**config.mk**
```make
export PLATFORM = asap7
export DESIGN_NAME = mouse_packet_encoder
export DESIGN_NICKNAME = d
export VERILOG_FILES = /design/src/rtl/mouse_packet_encoder.sv
export SDC_FILE = /design/constraint.sdc
export NUM_CORES = 1
export LEC_CHECK = 0
export ABC_CLOCK_PERIOD_IN_PS = 440
export BUFFER_PORTS_ARGS = -buffer_cell BUFx2_ASAP7_75t_R
export CAP_MARGIN = 20
export CORE_MARGIN = 0.5
export CORE_UTILIZATION = 50
export CORNER = TC
export DETAILED_ROUTE_END_ITERATION = 6
export GPL_TIMING_DRIVEN = 0
export PLACE_DENSITY_LB_ADDON = 0.12
export REMOVE_ABC_BUFFERS = 1
export SETUP_SLACK_MARGIN = 2.0
export SYNTH_ARGS = -nofsm -noshare
export SYNTH_HDL_FRONTEND = slang
export SYNTH_SLANG_ARGS = --single-unit
export TNS_END_PERCENT = 50
```
**constraint.sdc**
```tcl
# times in ps, capacitances in fF
create_clock -name clk -period 440 [get_ports clk]
set_input_delay 22 -clock clk [delete_from_list [all_inputs] [get_ports clk]]
set_output_delay 22 -clock clk [all_outputs]
set_load 1 [all_outputs]
```
**src/rtl/mouse_packet_encoder.sv**
```systemverilog
// mouse_packet_encoder: turns one button/delta report into a timed 3-byte PS/2-style packet
// (header, X, Y), each byte held for BYTE_GAP cycles with a STROBE_LEN-cycle mouseReady strobe.
module mouse_packet_encoder #(
    parameter int STROBE_LEN = 4,
    parameter int BYTE_GAP   = 16
) (
    input  logic       clk,
    input  logic       rst,
    input  logic       reqValid,
    output logic       reqReady,
    input  logic [9:0] reqDx,
    input  logic [9:0] reqDy,
    input  logic [2:0] reqButtons,
    output logic [7:0] mouseData,
    output logic       mouseReady,
    output logic       packetDone,
    output logic       busy
);
    typedef enum logic [1:0] {IDLE, HDR, XB, YB} state_t;
    state_t      state, state_nxt;
    logic [15:0] cnt;
    logic [7:0]  x_q, y_q, data_nxt;
    logic [9:0]  xs, ys;
    logic        slot_end;

    // {overflow, 9-bit two's complement value} clamped to -256..255
    function automatic logic [9:0] sat(input logic [9:0] d);
        return $signed(d) > 10'sd255 ? {1'b1, 9'h0FF} :
               $signed(d) < -10'sd256 ? {1'b1, 9'h100} : {1'b0, d[8:0]};
    endfunction

    assign xs         = sat(reqDx);
    assign ys         = sat(reqDy);
    assign slot_end   = cnt == 16'(BYTE_GAP - 1);
    assign reqReady   = state == IDLE;
    assign busy       = ~reqReady;
    assign mouseReady = state != IDLE && cnt < 16'(STROBE_LEN);

    always_comb begin
        state_nxt = state == IDLE ? (reqValid ? HDR : IDLE) :
                    !slot_end ? state :
                    state == YB ? IDLE : state_t'(state + 2'd1);
        data_nxt  = state == IDLE && reqValid ? {ys[9], xs[9], ys[8], xs[8], 1'b1, reqButtons} :
                    slot_end && state == HDR ? x_q :
                    slot_end && state == XB ? y_q : mouseData;
    end

    always_ff @(posedge clk or posedge rst) begin
        if (rst) begin
            state      <= IDLE;
            cnt        <= '0;
            x_q        <= '0;
            y_q        <= '0;
            mouseData  <= '0;
            packetDone <= 1'b0;
        end else begin
            state      <= state_nxt;
            cnt        <= (state_nxt != state || state == IDLE) ? '0 : cnt + 16'd1;
            packetDone <= state == YB && slot_end;
            mouseData  <= data_nxt;
            if (state == IDLE && reqValid) begin
                x_q <= xs[7:0];
                y_q <= ys[7:0];
            end
        end
    end
endmodule
```
==> metrics.log <==
[metrics] leakage power figure: approximately 30 nW
[metrics] number of antenna-violating nets in the routed design: 0
[metrics] post-synthesis compound-gate area fraction: 22.4%
[metrics] Layout Cells excl Fill: around 390
[metrics] area share of the largest cell type after synthesis: between 40% and 50%
[metrics] Core Region: ~67 µm²
[metrics] clock root buffer: BUFx2_ASAP7_75t_R
[metrics] cts repair resizes: 0
[metrics] Overflow after GRT: 0
[metrics] number of instances in the placed design: 369
[metrics] syn_area_per_cell: between 0.1 and 0.15 µm²
[metrics] post-CTS clock slew at the launch and capture registers of the worst setup and hold paths: 41 ps
[metrics] latest clock arrival within the worst-skew pair: approximately 56 ps
[metrics] max-capacitance violation count: 0
[metrics] relative slew slack: 11.1%
[metrics] critical path launch point type: flop
[metrics] GR Util All Layers: under 10%
[metrics] first-pass GRT wire length: 986 µm
[metrics] distinct cell type count after synthesis: 27
[metrics] Layout area overhead: 22.7%
[metrics] number of nets in the layout: ~360
[metrics] clock buffer depth: 2
[metrics] maximum number of pins on one net before global-route repair: 33
[metrics] CP Data Required Time: 493 ps
[metrics] crit share post-route: 86.6%
[metrics] highest-count cells in the layout ignoring fill and taps: BUFx2_ASAP7_75t_R (59), DFFASRHQNx1_ASAP7_75t_R (43), TIEHIx1_ASAP7_75t_R (43)
[metrics] type of the setup path with the least slack: flop to flop
[metrics] peak supply drop: approximately 0.0014 V
[metrics] Ports: 38
[metrics] area enclosed by the die boundary: approximately 87 µm²
[metrics] port bufs: 37
[metrics] CP max FO: 32
[metrics] slew at the pin closest to its max-slew limit: 285 ps
[metrics] final HPWL from detailed placement: 433 µm
[metrics] Pwr Total: 198 µW
[metrics] run status: complete, no violations
[metrics] largest family of logic cells by synthesized area: simple AND/OR/NAND/NOR gates
[metrics] post-synthesis instance area: between 30 and 40 µm²
[metrics] Synth Warn #: 1
[metrics] number of global-route vias before repair: approximately 2300
[metrics] Worst Clk Skew: 7.08 ps
[metrics] top cells by area in the synthesized netlist: DFFASRHQNx1_ASAP7_75t_R (47%), NAND2x1_ASAP7_75t_R (9.1%), OA21x2_ASAP7_75t_R (8.8%), AO21x1_ASAP7_75t_R (4.5%), AND3x1_ASAP7_75t_R (4.0%)
[metrics] setup repair after global routing missed its margin: false
[metrics] register area share after synthesis: around 47%
[metrics] simple-gate area share of the yosys netlist: between 20% and 30%
[metrics] share of layout cells above drive strength 1: 36.2%
[metrics] # clock sinks: 43
[metrics] category of the worst setup path capture point: flop
[metrics] number of stages on the worst hold path: 3
[metrics] antenna cell count: 0
[metrics] Final Max Slew Viols: 0
[metrics] Synth Register Bits: 43
[metrics] detailed-route wire length: 595 µm
[metrics] average vias per placed instance: about 6.3
[metrics] Final Critical Period: ~380 ps
[metrics] vias post-DR: between 2000 and 2500
[metrics] Remaining DRCs: 0
[metrics] placement row count: 30
[metrics] floorplan die width: 9.33 µm
[metrics] WL per Instance: between 1.5 and 2 µm
[metrics] area share of xor/xnor cells in the synthesized design: between 1.5 and 2%
[metrics] cell area power density: 4660 nW/µm²
[metrics] DRT Pass-1 Iters: 3
[metrics] TritonCTS buffer count: 5
[metrics] clock tree from TritonCTS: done
[metrics] most area-hungry cell type in the Yosys netlist: DFFASRHQNx1_ASAP7_75t_R
[metrics] weighted congestion at the end of routability-driven global placement: ~0.52
[metrics] Detailed Route Iter0 Violations: between 40 and 50
[metrics] upper clock frequency limit: ~2.6 GHz
[metrics] Setup TNS: 0 ps
[metrics] Hold WS: between 2 and 3 ps
[metrics] die outline height: 9.33 µm
[metrics] effective utilization at floorplan: 51.8%
[metrics] number of hold-slack violations in the final timing report: 0
[metrics] deepest level of the CTS H-tree: 2
[metrics] data arrival time at the worst-slack endpoint: 434 ps
[metrics] Synth Instances: 240
[metrics] Worst Reg2Reg Path Length in Cells: 5
[metrics] fraction of the mapped netlist area in adder cells: 0%
[metrics] classification of the worst-slack hold path: input port to flop
[metrics] number of endpoints failing setup at the final stage: 0
[metrics] most common cell after layout, fill and taps aside: BUFx2_ASAP7_75t_R
==> worst paths after layout <==
check | from | endpoint | slack (ps)
setup / recovery | state[1] | mouseData[4] | 59
hold / removal | reqDy[1] | y_q[1] | 3
setup reg to reg | state[1] | mouseData[4] | 59
hold reg to reg | mouseData[3] | mouseData[3] | 56
max in group asynchronous | rst | y_q[0] | 361
min in group asynchronous | rst | x_q[4] | 8
==> flip-flops by register name (all words and copies together) (netlist names) <==
| register | flops |
|---|---|
| mouseData | 8 |
| x_q | 8 |
| y_q | 8 |
| state | 2 |
| cnt | 16 |
| packetDone | 1 |
==> what timing repair did <==
| item | 4_1_cts | 5_1_grt |
|---|---|---|
| endpoints found under the hold margin | 17 | 9 |
| setup buffers | 0 | 0 |
| hold buffers | 8 | 9 |
==> cell families (layout without fill, tap and decap cells) <==
logic type	Yosys count	in the layout
XOR/XNOR	4	4
AO/OA/AOI/OAI	72	72
flip-flops	43	43
AND/OR/NAND/NOR	91	91
other	1	43
buffers and inverters	29	81
==> critical path: stages, from the launching register on <==
cell and delay [ps]:
DFFASRHQNx1_ASAP7_75t_R 104, NAND3x1_ASAP7_75t_R 147, NAND2x1_ASAP7_75t_R 30, AO21x1_ASAP7_75t_R 30
OA211x2_ASAP7_75t_R 36, OA21x2_ASAP7_75t_R 24
==> routing by layer <==
metal | vias to the layer above | track usage [%] | share of wire, % | routed length, µm
M1 | 977 | - | - | -
M2 | 1356 | 21.9 | 41 | 246
M3 | 111 | 16.8 | 49 | 289
M4 | 23 | 2.12 | 7.4 | 44
M5 | 0 | 2.40 | 2.4 | 14
M6 | 0 | 0 | 0 | 0
M7 | - | 0 | 0 | 0
==> through the flow <==
| stage | instance area [µm²] | utilization, % | setup WS, ps |
|---|---|---|---|
| 2_1_floorplan | 35.7 | - | 102 |
| 3_3_place_gp | 40.1 | 60.0 | 72.0 |
| 3_5_place_dp | 40.5 | 60.5 | 66.6 |
| 4_1_cts | 41.9 | 62.6 | 59.7 |
| 5_1_grt | 42.5 | 63.6 | 42.5 |
| 6_report | 42.5 | 63.6 | 58.8 |
==> synth_stat cells <==
master                   count
AND2x2_ASAP7_75t_R          10
AND2x4_ASAP7_75t_R           1
AND3x1_ASAP7_75t_R          16
AND4x1_ASAP7_75t_R           7
AO21x1_ASAP7_75t_R          18
AO221x1_ASAP7_75t_R          1
AO32x1_ASAP7_75t_R           2
AO33x2_ASAP7_75t_R           1
AOI211x1_ASAP7_75t_R         2
AOI21x1_ASAP7_75t_R          5
AOI22x1_ASAP7_75t_R          5
BUFx2_ASAP7_75t_R           11
DFFASRHQNx1_ASAP7_75t_R     43
INVx1_ASAP7_75t_R           18
NAND2x1_ASAP7_75t_R         36
NAND3x1_ASAP7_75t_R          1
NOR2x1_ASAP7_75t_R           4
OA211x2_ASAP7_75t_R          6
OA21x2_ASAP7_75t_R          30
OAI21x1_ASAP7_75t_R          2
OR2x2_ASAP7_75t_R            5
OR3x1_ASAP7_75t_R            4
OR4x1_ASAP7_75t_R            5
OR5x1_ASAP7_75t_R            2
TIEHIx1_ASAP7_75t_R          1
XNOR2x2_ASAP7_75t_R          1
XOR2x2_ASAP7_75t_R           3
==> power breakdown <==
part | internal, mW | total, mW | switching [mW] | leakage (nW)
logic | 0.0207 | 0.0407 | 0.0200 | 21.6
registers | 0.0876 | 0.0905 | 0.00296 | 7.46
clock network | 0.0296 | 0.0670 | 0.0374 | 0.964
==> final cells by class <==
| class | count | area [µm²] |
|---|---|---|
| fill | 379 | 24.4 |
| sequential | 43 | 16.3 |
| multi-input combinational | 167 | 16.7 |
| inverter | 18 | 0.802 |
| timing repair buffer | 55 | 4.26 |
| tie | 43 | 1.88 |
| clock inverter | 1 | 0.0729 |
| tap | 60 | 1.75 |
| clock buffer | 7 | 0.744 |
No activity file was read; power rests on OpenSTA's default activity.
